<file path="src/rtl/jpeg_frame_sequencer_if.sv">
// ---------------------------------------------------------------------------
// jpeg_frame_sequencer_if
//   8-bit AXI-Stream byte channel used on both sides of the JPEG frame
//   sequencer.
//   Signals:
//     tdata  [7:0]  byte payload
//     tvalid        source has a byte
//     tready        sink accepts the byte (transfer on tvalid & tready)
//     tlast         last byte of a frame/scan
//     tuser         start-of-file marker (driven by the sequencer output only)
//   Modports:
//     master  drives tdata/tvalid/tlast/tuser, samples tready
//     slave   samples tdata/tvalid/tlast, drives tready (the scan input
//             carries no tuser)
// ---------------------------------------------------------------------------
interface jpeg_frame_sequencer_if;
   logic [7:0] tdata;
   logic       tvalid;
   logic       tready;
   logic       tlast;
   logic       tuser;

   modport master (output tdata, output tvalid, output tlast, output tuser, input tready);
   modport slave  (input tdata, input tvalid, input tlast, output tready);
endinterface

</file>
<file path="src/rtl/jpeg_frame_sequencer.sv">
// ---------------------------------------------------------------------------
// jpeg_frame_sequencer
//   Emits one complete JPEG file per start pulse on an 8-bit AXI-Stream:
//   header bytes read from an external ROM, then the entropy-coded scan bytes
//   (with 0xFF -> 0xFF,0x00 byte stuffing when STUFF_EN=1), then the EOI
//   marker 0xFF,0xD9.
//   Ports:
//     clk, rst          clock, synchronous active-high reset
//     start             frame start pulse, dropped while busy
//     busy              frame in progress (until the 0xD9 byte handshakes)
//     frame_done        pulse on the 0xD9 output handshake
//     frame_bytes[31:0] bytes emitted in current/last frame
//     hdr_addr/hdr_data header ROM read port (combinational ROM)
//     s_axis            scan byte input (slave)
//     m_axis            file byte output (master), tuser = first byte,
//                       tlast = EOI 0xD9
// ---------------------------------------------------------------------------
module jpeg_frame_sequencer #(
   parameter int unsigned HEADER_SIZE = 623,
   parameter int unsigned HDR_AW      = 10,
   parameter bit          STUFF_EN    = 1'b1
) (
   input  logic                  clk,
   input  logic                  rst,
   input  logic                  start,
   output logic                  busy,
   output logic                  frame_done,
   output logic [31:0]           frame_bytes,
   output logic [HDR_AW-1:0]     hdr_addr,
   input  logic [7:0]            hdr_data,
   jpeg_frame_sequencer_if.slave  s_axis,
   jpeg_frame_sequencer_if.master m_axis
);

   typedef enum logic [2:0] {
      ST_IDLE,
      ST_HDR,
      ST_SCAN,
      ST_STUFF,
      ST_EOI_FF,
      ST_EOI_D9
   } state_e;

   localparam logic [HDR_AW-1:0] HDR_LAST = HDR_AW'(HEADER_SIZE - 1);

   state_e            state_q;
   logic [HDR_AW-1:0] hdr_addr_q;
   logic [31:0]       frame_bytes_q;
   logic [7:0]        tdata_q;
   logic              tvalid_q;
   logic              tlast_q;
   logic              tuser_q;
   logic              last_seen_q;   // tlast of a scan 0xFF awaiting its stuff byte

   logic load;      // output register may take a new byte this cycle
   logic out_hs;    // output handshake
   logic scan_hs;   // scan input handshake

   assign load    = !tvalid_q || m_axis.tready;
   assign out_hs  = tvalid_q && m_axis.tready;
   // The scan byte goes straight into the output register, so the input is
   // ready exactly when that register can load.
   assign s_axis.tready = (state_q == ST_SCAN) && load;
   assign scan_hs       = s_axis.tvalid && s_axis.tready;

   // The 0xD9 byte is loaded as the FSM returns to IDLE; the frame is still
   // in flight until that byte is taken by the sink.
   assign busy       = (state_q != ST_IDLE) || (tvalid_q && tlast_q);
   assign frame_done = out_hs && tlast_q;

   assign frame_bytes   = frame_bytes_q;
   assign hdr_addr      = hdr_addr_q;
   assign m_axis.tdata  = tdata_q;
   assign m_axis.tvalid = tvalid_q;
   assign m_axis.tlast  = tlast_q;
   assign m_axis.tuser  = tuser_q;

   // NOTE: sequential state uses non-blocking assignments only, so every
   // branch below sees the pre-edge register values.
   always_ff @(posedge clk) begin
      if (rst) begin
         state_q       <= ST_IDLE;
         hdr_addr_q    <= '0;
         frame_bytes_q <= '0;
         tdata_q       <= '0;
         tvalid_q      <= 1'b0;
         tlast_q       <= 1'b0;
         tuser_q       <= 1'b0;
         last_seen_q   <= 1'b0;
      end else begin
         if (out_hs) begin
            frame_bytes_q <= frame_bytes_q + 32'd1;
         end
         // Whenever the register can load but no state below supplies a
         // byte, it empties; tvalid therefore only falls after a handshake.
         if (load) begin
            tvalid_q <= 1'b0;
            tlast_q  <= 1'b0;
            tuser_q  <= 1'b0;
         end

         case (state_q)
            ST_IDLE: begin
               if (start && !busy) begin
                  state_q       <= ST_HDR;
                  hdr_addr_q    <= '0;
                  frame_bytes_q <= '0;
               end
            end
            ST_HDR: begin
               if (load) begin
                  tdata_q    <= hdr_data;
                  tvalid_q   <= 1'b1;
                  tuser_q    <= (hdr_addr_q == '0);
                  hdr_addr_q <= hdr_addr_q + 1'b1;
                  if (hdr_addr_q == HDR_LAST) begin
                     state_q <= ST_SCAN;
                  end
               end
            end
            ST_SCAN: begin
               if (scan_hs) begin
                  tdata_q  <= s_axis.tdata;
                  tvalid_q <= 1'b1;
                  if (STUFF_EN && (s_axis.tdata == 8'hFF)) begin
                     state_q     <= ST_STUFF;
                     last_seen_q <= s_axis.tlast;
                  end else if (s_axis.tlast) begin
                     state_q <= ST_EOI_FF;
                  end
               end
            end
            ST_STUFF: begin
               if (load) begin
                  tdata_q  <= 8'h00;
                  tvalid_q <= 1'b1;
                  state_q  <= last_seen_q ? ST_EOI_FF : ST_SCAN;
               end
            end
            ST_EOI_FF: begin
               if (load) begin
                  tdata_q  <= 8'hFF;
                  tvalid_q <= 1'b1;
                  state_q  <= ST_EOI_D9;
               end
            end
            ST_EOI_D9: begin
               if (load) begin
                  tdata_q  <= 8'hD9;
                  tvalid_q <= 1'b1;
                  tlast_q  <= 1'b1;
                  state_q  <= ST_IDLE;
               end
            end
            default: state_q <= ST_IDLE;
         endcase
      end
   end

endmodule
</file>
<file path="src/flat_wrapper.sv">
// flat-port wrapper written by rule: the top's interface ports become plain ports
module jpeg_frame_sequencer_flat 
#(
   parameter int unsigned HEADER_SIZE = 623,
   parameter int unsigned HDR_AW      = 10,
   parameter bit          STUFF_EN    = 1'b1
)
  (clk, rst, start, busy, frame_done, frame_bytes, hdr_addr, hdr_data, s_axis_tdata, s_axis_tvalid, s_axis_tlast, s_axis_tready, m_axis_tdata, m_axis_tvalid, m_axis_tlast, m_axis_tuser, m_axis_tready);
  jpeg_frame_sequencer_if s_axis_i ();
  jpeg_frame_sequencer_if m_axis_i ();
  input  logic clk;
  input  logic rst;
  input  logic start;
  output logic busy;
  output logic frame_done;
  output logic [31:0] frame_bytes;
  output logic [HDR_AW-1:0] hdr_addr;
  input  logic [7:0] hdr_data;
  input wire logic [$bits(s_axis_i.tdata)-1:0] s_axis_tdata;
  input wire logic [$bits(s_axis_i.tvalid)-1:0] s_axis_tvalid;
  input wire logic [$bits(s_axis_i.tlast)-1:0] s_axis_tlast;
  output wire logic [$bits(s_axis_i.tready)-1:0] s_axis_tready;
  output wire logic [$bits(m_axis_i.tdata)-1:0] m_axis_tdata;
  output wire logic [$bits(m_axis_i.tvalid)-1:0] m_axis_tvalid;
  output wire logic [$bits(m_axis_i.tlast)-1:0] m_axis_tlast;
  output wire logic [$bits(m_axis_i.tuser)-1:0] m_axis_tuser;
  input wire logic [$bits(m_axis_i.tready)-1:0] m_axis_tready;
  assign s_axis_i.tdata = s_axis_tdata;
  assign s_axis_i.tvalid = s_axis_tvalid;
  assign s_axis_i.tlast = s_axis_tlast;
  assign s_axis_tready = s_axis_i.tready;
  assign m_axis_tdata = m_axis_i.tdata;
  assign m_axis_tvalid = m_axis_i.tvalid;
  assign m_axis_tlast = m_axis_i.tlast;
  assign m_axis_tuser = m_axis_i.tuser;
  assign m_axis_i.tready = m_axis_tready;
  jpeg_frame_sequencer #(.HEADER_SIZE(HEADER_SIZE), .HDR_AW(HDR_AW), .STUFF_EN(STUFF_EN)) u_core (.clk(clk), .rst(rst), .start(start), .busy(busy), .frame_done(frame_done), .frame_bytes(frame_bytes), .hdr_addr(hdr_addr), .hdr_data(hdr_data), .s_axis(s_axis_i), .m_axis(m_axis_i));
endmodule
</file>
<file path="config.mk">
export PLATFORM = ihp-sg13g2
export DESIGN_NAME = jpeg_frame_sequencer_flat
export DESIGN_NICKNAME = d
export VERILOG_FILES = /design/src/rtl/jpeg_frame_sequencer_if.sv /design/src/rtl/jpeg_frame_sequencer.sv /design/src/flat_wrapper.sv
export SDC_FILE = /design/constraint.sdc
export NUM_CORES = 1
export LEC_CHECK = 0
export BUFFER_PORTS_ARGS = -buffer_cell sg13g2_buf_2
export CORE_ASPECT_RATIO = 0.9
export CORE_MARGIN = 35
export CORE_UTILIZATION = 55
export DETAILED_ROUTE_END_ITERATION = 10
export MAX_ROUTING_LAYER = Metal4
export PLACE_DENSITY_LB_ADDON = 0.1
export SLEW_MARGIN = 15
export SYNTH_ARGS = -nofsm -noshare
export SYNTH_HDL_FRONTEND = slang
export SYNTH_SLANG_ARGS = --single-unit
</file>
<file path="constraint.sdc">
create_clock -name clk -period 1.5 [get_ports clk]
set_input_delay 0 -clock clk [delete_from_list [all_inputs] [get_ports clk]]
set_output_delay 0 -clock clk [all_outputs]
set_load 0.03 [all_outputs]
</file>
# Word level (Yosys, flattened, before mapping)
# Cells that the tools add are included.
# classes
eq_ne,15
muxes,33
addsub,2
n_reduce_logical,20
# op_table
cell,n
2-to-1 mux 32 bit,3
2-to-1 mux 8 bit,5
case mux 8 bit (5 select lines),1
"adder 32 x 1 -> 32 bit, second input constant",1
2-to-1 mux 3 bit,10
2-to-1 mux 10 bit,2
case mux 10 bit (2 select lines),1
case mux 3 bit (6 select lines),1
"!= test 2 x 1 -> 1 bit, second input constant",7
"adder 10 x 1 -> 10 bit, second input constant",1
"== test 10 bit, second input constant",1
zero test 10 bit,1
2-to-1 mux 1 bit,9
"== test 8 bit, second input constant",1
AND reduction 8 bit,1
"== test 3 x 2 -> 1 bit, second input constant",2
"== test 3 bit, second input constant",2
logical AND 1 bit,6
AND reduction 3 bit,2
AND reduction 6 bit,1
nonzero test 5 bit,1
OR reduction 4 bit,1
"== test 3 x 1 -> 1 bit, second input constant",1
zero test 3 bit,1
6 further kinds,8
# totals
output_inout_bits,56
word_cells,78
input_bits,22
ff_bits,57

# Logic depth before layout (Yosys ltp)
# Gate-level depths: netlist (run 1).
# depth
ltp_word,6
mapped_depth,8
depth_no_buf,5

# Worst setup path before layout (run 1)
# OpenSTA, ideal clock, no wires.
# synth_timing
path_type,register -> register
startpoint,"register u_core.tvalid_q, in the netlist u_core.m_axis.tvalid"
endpoint,register u_core.last_seen_q
path_buffers,0
t_arrival_ps,1345
setup_ps,124
path_stages_with_launch,6
slack_ps,31
synth_period_minus_slack_ps,1469
required_ps,1376
path_cell_list,dfrbpq_1 -> nor2b_1 -> nor4_1 -> nand3_1 -> mux2_1 -> nor2b_1
# synth_via
elab_chain_len,5
# synth_lines
item,line,text
"start, declared",jpeg_frame_sequencer.sv:50,logic tvalid_q;
"start signal, assigned",jpeg_frame_sequencer.sv:86,tvalid_q <= 1'b0;
"start signal, assigned",jpeg_frame_sequencer.sv:97,tvalid_q <= 1'b0;
"start signal, assigned",jpeg_frame_sequencer.sv:113,tvalid_q <= 1'b1;
zero test 1 bit,jpeg_frame_sequencer.sv:59,assign load = !tvalid_q || m_axis.tready;
logical OR 1 bit,jpeg_frame_sequencer.sv:59,
logical AND 1 bit,jpeg_frame_sequencer.sv:63,assign s_axis.tready = (state_q == ST_SCAN) && load;
named net s_axis_tready,flat_wrapper.sv:22,output wire logic [$bits(s_axis_i.tready)-1:0] s_axis_tready;
logical AND 1 bit,jpeg_frame_sequencer.sv:64,assign scan_hs = s_axis.tvalid && s_axis.tready;
AND reduction 3 bit (no line),-,
"end signal, assigned",jpeg_frame_sequencer.sv:127,last_seen_q <= s_axis.tlast;
"end, declared",jpeg_frame_sequencer.sv:53,logic last_seen_q;
# The timed path passes the listed nets, and every way through them passes these cells.
# A chain may end at the register's enable or synchronous reset.

# Worst setup path after layout (run 1)
# layout_timing
startpoint,"register u_core.tvalid_q, in the netlist u_core.m_axis.tvalid"
endpoint,register u_core.state_q[2]
# layout_via
elab_chain_len,6
elab_cells_between_ends,15
classes_between,eq/ne (6); reduce/logical (9)
# layout_lines
item,line,text
logical AND 1 bit or zero test 1 bit (tied branches),"jpeg_frame_sequencer.sv:68, jpeg_frame_sequencer.sv:59",
"logical OR 1 bit, on equally long branches","jpeg_frame_sequencer.sv:68, jpeg_frame_sequencer.sv:59",
zero test 1 bit or logical AND 1 bit (tied branches),"jpeg_frame_sequencer.sv:104, jpeg_frame_sequencer.sv:63",
"logical AND 1 bit, on equally long branches","jpeg_frame_sequencer.sv:104, jpeg_frame_sequencer.sv:64",
!= test 2 x 1 -> 1 bit (no line),-,
AND reduction 8 bit (no line) *,-,
"end signal, assigned",jpeg_frame_sequencer.sv:137,state_q <= last_seen_q ? ST_EOI_FF : ST_SCAN;
"end, declared",jpeg_frame_sequencer.sv:46,state_e state_q;
# Every way passes the cells marked *; elsewhere a longest branch is shown, timed or not.

==> results of run 1 <==
[worst max-delay path, stage by stage, from the launching register on]
cell and delay, ns:
dfrbpq_1 0.18, buf_1 0.15, nor2b_1 0.18, and2_1 0.11, o21ai_1 0.08, nand4_1 0.24, a221oi_1 0.21
[sequential cells by signal (all words and copies together) (netlist names)]
signal and cells:
u_core.m_axis.tlast 1, u_core.m_axis.tuser 1, u_core.last_seen_q 1, u_core.hdr_addr 10, u_core.m_axis.tvalid 1, u_core.m_axis.tdata 8, u_core.frame_bytes 32, u_core.state_q 3
[metal layers]
metal   routed length (microns)  share of wire  vias to the layer above
Metal2                     7370           0.55                     1351
Metal1                        -              -                     1574
Metal4                      337          0.025                        0
Metal5                        0              0                        -
Metal3                     5700           0.42                       69
[synthesized netlist by cell type, types with 4 or more instances]
master,n
and3_1,8
inv_1,8
buf_1,18
dfrbpq_1,57
nor2b_1,5
a22oi_1,7
nor3_1,4
and2_1,6
and4_1,6
nand3_1,23
xnor2_1,13
a221oi_1,4
xor2_1,21
nor2_1,46
nand2_1,31
nand4_1,17
mux2_1,5
or3_1,5
a21oi_1,33
o21ai_1,16
[per-stage QoR]
| step | hold slack, ns | util |
|---|---|---|
| floorplan | 0.133 | - |
| global placement | 0.165 | 0.706 |
| detailed placement | 0.168 | 0.706 |
| CTS | 0.000872 | 0.778 |
| global route | 0.0113 | 0.782 |
| finish | 0.0128 | 0.782 |
[worst paths after layout]
| path | start | end | slack [ns] | depth (start not counted) |
|---|---|---|---|---|
| worst max-delay path | u_core.m_axis.tvalid | u_core.state_q[2] | 0.19 | 6 |
| worst min-delay path | hdr_data[2] | u_core.m_axis.tdata[2] | 0.01 | 5 |
| worst max register to register | u_core.m_axis.tvalid | u_core.state_q[2] | 0.19 | 6 |
| worst min register to register | u_core.m_axis.tdata[3] | u_core.m_axis.tdata[3] | 0.29 | 2 |
[cells by family (layout without fill, tap and decap cells)]
kind of cell / count (synthesis) / after routing
simple gates: 162 / 162
compound gates: 63 / 63
flops: 57 / 57
xor+xnor: 34 / 34
buf+inv: 30 / 155
mux: 5 / 5
other cells: 1 / 57
[power groups by stage]
stage / logic (mW) / registers, mW / clock network (mW)
global placement: 0.766 / 2.29 / 0
CTS: 0.809 / 2.27 / 1.28
global route: 0.901 / 2.28 / 1.34
detailed placement: 0.780 / 2.29 / 0
floorplan: 0.440 / 2.36 / 0
finish: 0.814 / 2.27 / 1.27
[final cells by class]
class | count | area share
Multi-Input combinational cell | 264 | 0.353
Timing Repair Buffer | 123 | 0.162
Clock inverter | 7 | 0.00502
Clock buffer | 17 | 0.0516
Tie cell | 57 | 0.0545
Sequential cell | 57 | 0.368
Inverter | 8 | 0.00574
[timing repair]
action / CTS / global route
hold endpoints to repair: 13 / 1
setup buffers: 0 / 1
hold buffers: 16 / 1
setup endpoints to repair: 0 / 10
resized for setup: 0 / 1
[cell usage in the layout (no fill, tap or decap)]
master         instances
xnor2_1               13
nor3_2                 1
and2_1                 6
inv_1                 15
a221oi_1               4
buf_8                 18
and4_1                 6
dlygate4sd3_1         17
buf_2                 79
a22oi_1                7
nor2_1                46
nor3_1                 3
nor4_1                 3
nor2b_1                5
dfrbpq_1              57
xor2_1                21
nand2b_1               2
tiehi                 57
nand4_1               17
buf_1                 24
or2_1                  2
nor4_2                 1
or3_1                  5
mux2_1                 5
nand2_1               31
nand3_1               23
a21oi_1               33
or4_1                  1
nand3b_1               2
buf_4                  2
a21o_1                 3
and3_1                 8
o21ai_1               16
==> run metrics, run 1 <==
fill cell count 452; largest cells by area after synthesis dfrbpq_1 (49%), nor2_1 (5.9%), xor2_1 (5.4%), a21oi_1 (5.3%), nand2_1 (4.0%); failing checks max-fanout violations; antenna viol nets, final 0; fin crit share 0.875; Worst slew margin 0.871; critical path launch point type flip-flop; gr ovfl total 0; total number of vias 2,994; WL per Instance 25.2 microns; clk_skew 0.00267 ns; pre-CTS setup slack 0.0934 ns; Net Sw Power 1.01 mW; die area 29,500 sq um; Metal4 usage 0.00161; Placed Area 6860 sq um; starting density of the core 0.586; max-fanout violation count 1; global-route wire length before repair 20,600 microns; syn_area_per_cell 16.2 sq um; DRC Markers 0; crit path capture type flip-flop; P_int 3.33 mW; Max VDD drop 0.00818 V; share of layout cells above drive strength 1 0.189; CP arrival 1.49 ns; busiest grt layer Metal2; Leak 174 nW; setup slack after layout 0.187 ns; Design Power 4.35 mW; Global Route Metal2 Usage 0.154; share of the synthesized area in the top cell type 0.491; synthesized cell area 5690 sq um; I/O Buffers 77; Top FF cell, synth dfrbpq_1; Ys Warns 1; status complete, but fails checks; Final Net Count 550; Final Instance Area 7590 sq um; # placed instances 491; core box area 9710 sq um; Metal3 Use GR 0.0941; min Tclk post-route 1.31 ns; Num CTS Buffers 17; Sw Ratio 0.233; multiplexer share of the synthesized area 0.0159; worst-margin pin slew 0.324 ns; CTS sink count 57; DRT Wirelength 13,400 microns; post-synthesis compound-gate area fraction 0.108; Synth area leader dfrbpq_1; largest net degree at the start of global routing 17; Die H 166 microns; Yosys cell types 30; Clock power frac 0.291; Slew Viols, Final 0; WS Path Type reg2reg; Seq. cell area 2790 sq um; GR Util All Layers 0.0841; largest family of logic cells by synthesized area simple AND/OR/NAND/NOR gates; CTS tree done; Worst EP required 1.68 ns; fmax 762 MHz; Worst-Skew Late Latency 0.33 ns; HP Class in2reg; sequential area share after synthesis 0.491; final hold vios 0; max_cap viols 0; P&R area growth vs syn 33.4%; clock-pin slew on the worst setup and hold paths 0.03 ns; Cell Rows 24; GP Congestion 0.675; clk root buf buf_4; die width 177 microns; Power Dens Cells 573 nW/um^2; vias in the first global route 3,054; hpwl dp 10,400 microns; simple-gate area share of the yosys netlist 0.259; Gate power share 0.187; Synth Register Bits 57; DR iter-0 viols 241; Crit Path Max Fanout 8; footprint of the multi-input gates 2680 sq um; Post-Synthesis Cells 352; Via density 5.62; RSZ-0062 raised after global routing false; initial antenna violation count 0; Final setup viols 0; XOR/XNOR Fraction of Synth Area 0.0868; total I/O pin count 78; CTS max path bufs 2; First-pass DRT Iterations 4; final non-filler cell total 533; num tapcells 0; Max H-tree Level 4; Flop pwr share 0.522; Diodes inserted 0; Fin Setup TNS 0 ns
Power figures use the tool's default switching activity.
==> run 2, diff against run 1 <==
--- a/config.mk
+++ b/config.mk
@@ -8,7 +8,7 @@
 export BUFFER_PORTS_ARGS = -buffer_cell sg13g2_buf_2
 export CORE_ASPECT_RATIO = 0.9
 export CORE_MARGIN = 35
-export CORE_UTILIZATION = 55
+export CORE_UTILIZATION = 35
 export DETAILED_ROUTE_END_ITERATION = 10
 export MAX_ROUTING_LAYER = Metal4
 export PLACE_DENSITY_LB_ADDON = 0.1
==> run 2 against run 1 <==
  * The run still ends with max-fanout violations unresolved
  * Highest routed layer unchanged
  * Clock skew is 0.00082 ns higher
  * Via count shrank 4.4%
  * Setup slack got worse by 0.024 ns
  * First-iteration DRC count decreased by 67%
  * Count of clock-buffer cells in the layout stayed put
  * Flip-flop and latch count is the same
  * Utilization fell by 30 points
  * Total power barely moved
  * Die area up 32%
  * Largest power group unchanged
  * Register-to-register slack worse by 0.02 ns
  * Clock power barely moved
==> run metrics, run 2 (synthesis results as in run 1) <==
final non-filler cell total 540 (+1.3%); clock-pin slew on the worst setup and hold paths 0.03 ns (about the same); max-fanout violation count 1 (unchanged); total I/O pin count 78 (unchanged); share of layout cells above drive strength 1 0.181 (-0.00801); Slew Viols, Final 0 (unchanged); final hold vios 0 (unchanged); antenna viol nets, final 0 (unchanged); most frequent cells in the layout buf_2 (80), dfrbpq_1 (57), tiehi (57); CTS max path bufs 2 (unchanged); cell family with most CP delay simple AND/OR/NAND/NOR gates; crit path capture type flip-flop; fill cell count 958 (+110%); status complete, but fails checks; P&R area growth vs syn 33.7%; setup slack after layout 0.163 ns (-0.0239 ns); Via density 5.30 (-5.6%); clk root buf buf_4; max_cap viols 0 (unchanged); clk_skew 0.00348 ns (+0.000818 ns); critical path launch point type flip-flop; DRC Markers 0 (unchanged); I/O Buffers 77 (unchanged); Final Net Count 557 (+1.3%); RSZ-0062 raised after global routing false; core box area 15,700 sq um (+62%); DR iter-0 viols 79 (-67%); DRT Wirelength 13,600 microns (+1.3%); Crit Path Max Fanout 8 (unchanged); Leak 539 nW (+210%); Critical Path Most Common Cell buf_1; GR Util All Layers 0.0651 (-0.0190); Worst path max stage delay 0.22 ns (-0.02 ns); starting density of the core 0.362 (-0.223); Num CTS Buffers 17 (unchanged); # placed instances 494 (+0.61%); num tapcells 0 (unchanged); Diodes inserted 0 (unchanged); Die H 191 microns (+15%); WS Path Type reg2reg; Worst-Skew Late Latency 0.33 ns (about the same); CP arrival 1.54 ns (+0.05 ns); min Tclk post-route 1.34 ns (+0.0239 ns); initial antenna violation count 0 (unchanged); Max H-tree Level 4 (unchanged); worst-margin pin slew 0.322 ns (-0.00211 ns); Max VDD drop 0.0205 V (+150%); pre-CTS setup slack 0.110 ns (+0.0162 ns); failing checks max-fanout violations; First-pass DRT Iterations 4 (unchanged); routed length on Metal4 84 microns (-75%); WL per Instance 25.1 microns (about the same); WL Metal3 6370 microns (+12%); CTS tree done; HP Class in2reg; Cell Rows 31 (+29%); critical path cell sequence nand4_1, buf_1, nor4_2, nand3_1, buf_1, or3_1, a21oi_1; CTS sink count 57 (unchanged); Metal2 Routed Length 7120 microns (-3.4%); fmax 748 MHz (-1.8%); hpwl dp 10,700 microns (+3.6%); Worst EP required 1.70 ns (+0.02 ns); CP max-delay cell dfrbpq_1; Max Used Layer Metal4; die area 39,000 sq um (+32%); Crit path buffers/inverters 2 (+1); Worst slew margin 0.872 (about the same); total number of vias 2,862 (-4.4%); gr ovfl total 0 (unchanged); Final setup viols 0 (unchanged); fin crit share 0.891 (+0.0159); largest net degree at the start of global routing 17 (unchanged); die width 204 microns (+15%); vias in the first global route 3,084 (+0.98%); Power Dens Cells 572 nW/um^2 (-0.14%); commonest non-fill, non-tap cell in the layout buf_2; GP Congestion 0.663 (-1.8%); global-route wire length before repair 20,700 microns (+0.84%); Largest register FFs 32 (unchanged); Fin Setup TNS 0 ns (unchanged)
==> run 2: cell types whose count changed in the layout (fill, tap and decap cells not counted), sizes merged <==
cell and change:
buf +6, dlygate4sd3 +1
==> run 2: routing by layer <==
layer   up-vias  track usage
Metal2     1260        0.107
Metal1     1584            -
Metal3       18       0.0831
Metal4        0            0
Metal5        -            -
==> run 2: metrics by stage <==
| stage | util | hold slack [ns] | total power, mW | cell area [sq um] |
|---|---|---|---|---|
| 2_1_floorplan | - | 0.133 | 2.80 | 6090 |
| 3_3_place_gp | 0.436 | 0.191 | 3.07 | 6850 |
| 3_5_place_dp | 0.436 | 0.195 | 3.07 | 6850 |
| 4_1_cts | 0.482 | 0.00395 | 4.40 | 7570 |
| 5_1_grt | 0.485 | 0.0295 | 4.55 | 7600 |
| 6_report | 0.485 | 0.0190 | 4.35 | 7600 |
==> run 2: final cells by class <==
| cell class | count | area, sq um | share of cell area |
|---|---|---|---|
| multi-input combinational | 264 | 2670 | 0.351 |
| clock inverter | 7 | 38.1 | 0.00501 |
| clock buffer | 17 | 392 | 0.0515 |
| inverter | 8 | 43.5 | 0.00573 |
| timing repair buffer | 130 | 1250 | 0.165 |
| sequential | 57 | 2790 | 0.367 |
| tie | 57 | 414 | 0.0544 |
==> run 2: final timing paths <==
kind	end	slack [ns]	start	depth (start not counted)
min	u_core.m_axis.tdata[7]	0.02	s_axis_tdata[7]	5
max	u_core.frame_bytes[31]	0.16	u_core.frame_bytes[1]	7
max reg2reg	u_core.frame_bytes[31]	0.16	u_core.frame_bytes[1]	7
min reg2reg	u_core.m_axis.tdata[6]	0.29	u_core.m_axis.tdata[6]	2
==> run 2: worst register-to-register path, stage delays in order (launching register included) <==
cell      delay [ns]
dfrbpq_1        0.22
nand4_1         0.21
buf_1           0.12
nor4_2          0.13
nand3_1         0.12
buf_1           0.17
or3_1           0.17
a21oi_1         0.07
==> run 2: repair_timing <==
action,CTS,global route
hold buffers,18,0
setup buffers,0,4
resized for setup,0,1
hold endpoints to repair,13,0
endpoints found under the setup margin,0,7
==> run 2: power by group <==
| group | total (mW) | switching, mW | internal [mW] |
|---|---|---|---|
| clock | 1.28 | 0.465 | 0.815 |
| sequential | 2.27 | 0.0533 | 2.21 |
| combinational | 0.804 | 0.505 | 0.299 |
| total | 4.35 | 1.02 | 3.33 |
==> run 3, diff against run 2 <==
--- a/config.mk
+++ b/config.mk
@@ -5,6 +5,7 @@
 export SDC_FILE = /design/constraint.sdc
 export NUM_CORES = 1
 export LEC_CHECK = 0
+export ABC_AREA = 1
 export BUFFER_PORTS_ARGS = -buffer_cell sg13g2_buf_2
 export CORE_ASPECT_RATIO = 0.9
 export CORE_MARGIN = 35
==> run 3 against run 2 <==
  * The flow finishes with violations (max-fanout violations, negative setup slack)
  * Sequential share of layout area about the same
  * Routed wire length decreased by 7.8%
  * Clock skew increased by 0.0032 ns
  * Maximum frequency decreased by 33%
  * Setup slack got worse by 0.66 ns
  * Worst hold slack got worse by 0.0093 ns
  * Critical path depth increased by 9
  * Total power increased by 9.9%
  * Synthesized cell count decreased by 4.8%
  * Sequential power increased by 4%
  * Via count decreased by 1.7%
  * Critical endpoint is now u_core.frame_bytes[30]
  * Highest routed layer unchanged
==> run metrics, run 3 <==
Crit Path Max Fanout 3 (-5); Worst slew margin 0.894 (+0.0222); Power Dens Cells 628 nW/um^2 (+9.8%); footprint of the multi-input gates 2080 sq um (-22%); starting density of the core 0.367 (+0.00404); Yosys cell types 22 (-27%); hold path depth 6 (+1); Fin Setup TNS -5.97 ns (-5.97 ns); I/O Buffers 77 (unchanged); clk root buf buf_4; antenna viol nets, final 0 (unchanged); Sw Ratio 0.255 (+0.0193); RR Startpoint u_core.m_axis.tvalid; routed length on Metal4 157 microns (+87%); largest net degree at the start of global routing 17 (unchanged); setup slack after layout -0.498 ns (-0.661 ns); Top FF cell, synth dfrbpq_1; gr ovfl total 0 (unchanged); Register-to-Register Path Depth 16 (+9); commonest non-fill, non-tap cell in the layout buf_2; Final Net Count 590 (+5.9%); status complete, but fails checks; crit path capture type flip-flop; DRC Markers 0 (unchanged); Net Sw Power 1.22 mW (+19%); Num CTS Buffers 17 (unchanged); Seq. cell area 2800 sq um (+0.19%); Cell Rows 29 (-6.5%); Design Power 4.78 mW (+9.9%); worst-margin pin slew 0.266 ns (-0.0557 ns); most frequent cells in the layout buf_2 (86), buf_1 (63), nor2_1 (58); P_int 3.56 mW (+7.1%); GP Congestion 0.628 (-5.4%); fmax 500 MHz (-33%); Synth area leader dfrbpq_1; hpwl dp 9730 microns (-9.4%); clk_skew 0.00669 ns (+0.00321 ns); die area 36,400 sq um (-6.8%); Via density 4.84 (-8.7%); Leak 427 nW (-21%); Metal2 Routed Length 6960 microns (-2.4%); R2R Setup Slk -0.50 ns (-0.66 ns); Die H 184 microns (-3.4%); share of the synthesized area in the top cell type 0.548 (+0.0575); global-route wire length before repair 19,700 microns (-4.9%); Synth Register Bits 57 (unchanged); Max Used Layer Metal4; Min-Delay Endpoint u_core.frame_bytes[1]; vias in the first global route 3,080 (-0.13%); share of layout cells above drive strength 1 0.241 (+0.0595); min Tclk post-route 2.00 ns (+0.661 ns); WL per Instance 21.5 microns (-14%); Worst-Skew Late Latency 0.34 ns (about the same); CTS tree done; HP Class in2reg; CP arrival 2.21 ns (+0.67 ns); tightest hold margin 0.00972 ns (-0.00926 ns); final hold vios 0 (unchanged); initial antenna violation count 0 (unchanged); synthesized cell area 5090 sq um (-10%); Placed Area 6630 sq um (-3.2%); num tapcells 0 (unchanged); fin crit share 1.33 (+0.441); Clock power frac 0.284 (-0.010); clock-pin slew on the worst setup and hold paths 0.03 ns (about the same); syn_area_per_cell 15.2 sq um (-6.0%); critical path launch point type flip-flop; Gate power share 0.220 (+0.035); hold_sp m_axis_tready; Largest register FFs 32 (unchanged); Post-Synthesis Cells 335 (-4.8%); Max H-tree Level 4 (unchanged); die width 197 microns (-3.5%); pre-CTS setup slack -0.438 ns (-0.548 ns); Final setup viols 20 (+20); CTS max path bufs 2 (unchanged); GR Util All Layers 0.0666 (+0.00155); max-fanout violation count 1 (unchanged); Worst EP required 1.71 ns (about the same); Crit Reg-Reg Endpoint u_core.frame_bytes[30]; Flop pwr share 0.496 (-0.025); total number of vias 2,812 (-1.7%); First-pass DRT Iterations 4 (unchanged); sequential area share after synthesis 0.548 (+0.0575); top-count cell post-synth nor2_1; WL Metal3 5410 microns (-15%); core box area 13,900 sq um (-11%); max_cap viols 0 (unchanged); CTS sink count 57 (unchanged); WS Path Type reg2reg; P&R area growth vs syn 49.5%; Final Instance Area 7610 sq um (about the same); failing checks max-fanout violations, negative setup slack; fill cell count 829 (-13%); DR iter-0 viols 170 (+120%); Slew Viols, Final 0 (unchanged); Max VDD drop 0.0102 V (-50%); Diodes inserted 0 (unchanged); DRT Wirelength 12,500 microns (-7.8%); total I/O pin count 78 (unchanged); largest cells by area after synthesis dfrbpq_1 (55%), nor2_1 (9.0%), nor3_1 (6.2%), inv_1 (4.8%), nand2_1 (4.6%); RSZ-0062 raised after global routing true; Ys Warns 1 (unchanged); Post-synth top cells nor2_1 (63), dfrbpq_1 (57), inv_1 (45), nor3_1 (35), nand2_1 (32)
==> run 3: layer usage <==
metal   track usage  vias to the layer above
Metal5            -                        -
Metal1            -                     1582
Metal4            0                        0
Metal3       0.0785                       30
Metal2        0.118                     1200
==> run 3: cell type report <==
class                           count  area share
Multi-Input combinational cell    225       0.273
Tie cell                           57      0.0544
Timing Repair Buffer              165       0.207
Clock inverter                      7     0.00501
Inverter                           45      0.0334
Sequential cell                    57       0.368
Clock buffer                       25      0.0591
==> run 3: power by group through the flow <==
stage               logic [mW]  registers (mW)  clock network (mW)
finish                    1.05            2.37                1.36
global route              1.17            2.38                1.47
CTS                       1.05            2.37                1.39
detailed placement       0.967            2.39                   0
global placement         0.958            2.39                   0
floorplan                0.456            2.51                   0
==> run 3: how the worst max path moves through the flow <==
stage | startpoint | endpoint | slack (ns) | depth (start not counted)
after CTS | u_core.m_axis.tvalid | u_core.frame_bytes[31] | -0.45 | 15
after floorplan | u_core.m_axis.tvalid | u_core.frame_bytes[31] | -0.55 | 13
after detailed placement | u_core.m_axis.tvalid | u_core.frame_bytes[31] | -0.44 | 15
after global routing | u_core.m_axis.tvalid | u_core.frame_bytes[30] | -0.76 | 16
after global placement | u_core.m_axis.tvalid | u_core.frame_bytes[31] | -0.42 | 15
final | u_core.m_axis.tvalid | u_core.frame_bytes[30] | -0.50 | 16
==> run 3: through the flow <==
step                instances   util
floorplan                 391      -
global placement          518  0.477
detailed placement        518  0.477
CTS                       589  0.549
global route              581  0.548
finish                    581  0.548
==> run 3: logic make-up (layout without fill, tap and decap cells) <==
| family | after synthesis | after routing | synth area share |
|---|---|---|---|
| XOR/XNOR | 1 | 1 | 0.00285 |
| AO/OA/AOI/OAI | 50 | 50 | 0.0969 |
| AND/OR/NAND/NOR | 174 | 174 | 0.292 |
| buffers and inverters | 52 | 242 | 0.0581 |
| other | 1 | 57 | 0.00143 |
| flip-flops | 57 | 57 | 0.548 |
==> run 3: repair_timing <==
item	4_1_cts	5_1_grt
cloned	0	0
pin swaps	5	6
setup buffers	19	6
hold endpoints to repair	15	0
resized for setup	9	11
endpoints found under the setup margin	20	29
hold buffers	21	0
==> run 3: critical path, cell delays in order, from the launching register on <==
cell and delay (ns):
dfrbpq_2 0.19, nand2_2 0.05, nor3_2 0.09, nand4_1 0.10, buf_2 0.11, nor3_2 0.08, nand4_1 0.13, buf_2 0.12
nor3_2 0.09, nand4_1 0.18, nor3_2 0.11, nand4_1 0.13, buf_4 0.12, buf_2 0.08, nor4_2 0.14, o21ai_1 0.10
nor2b_1 0.06
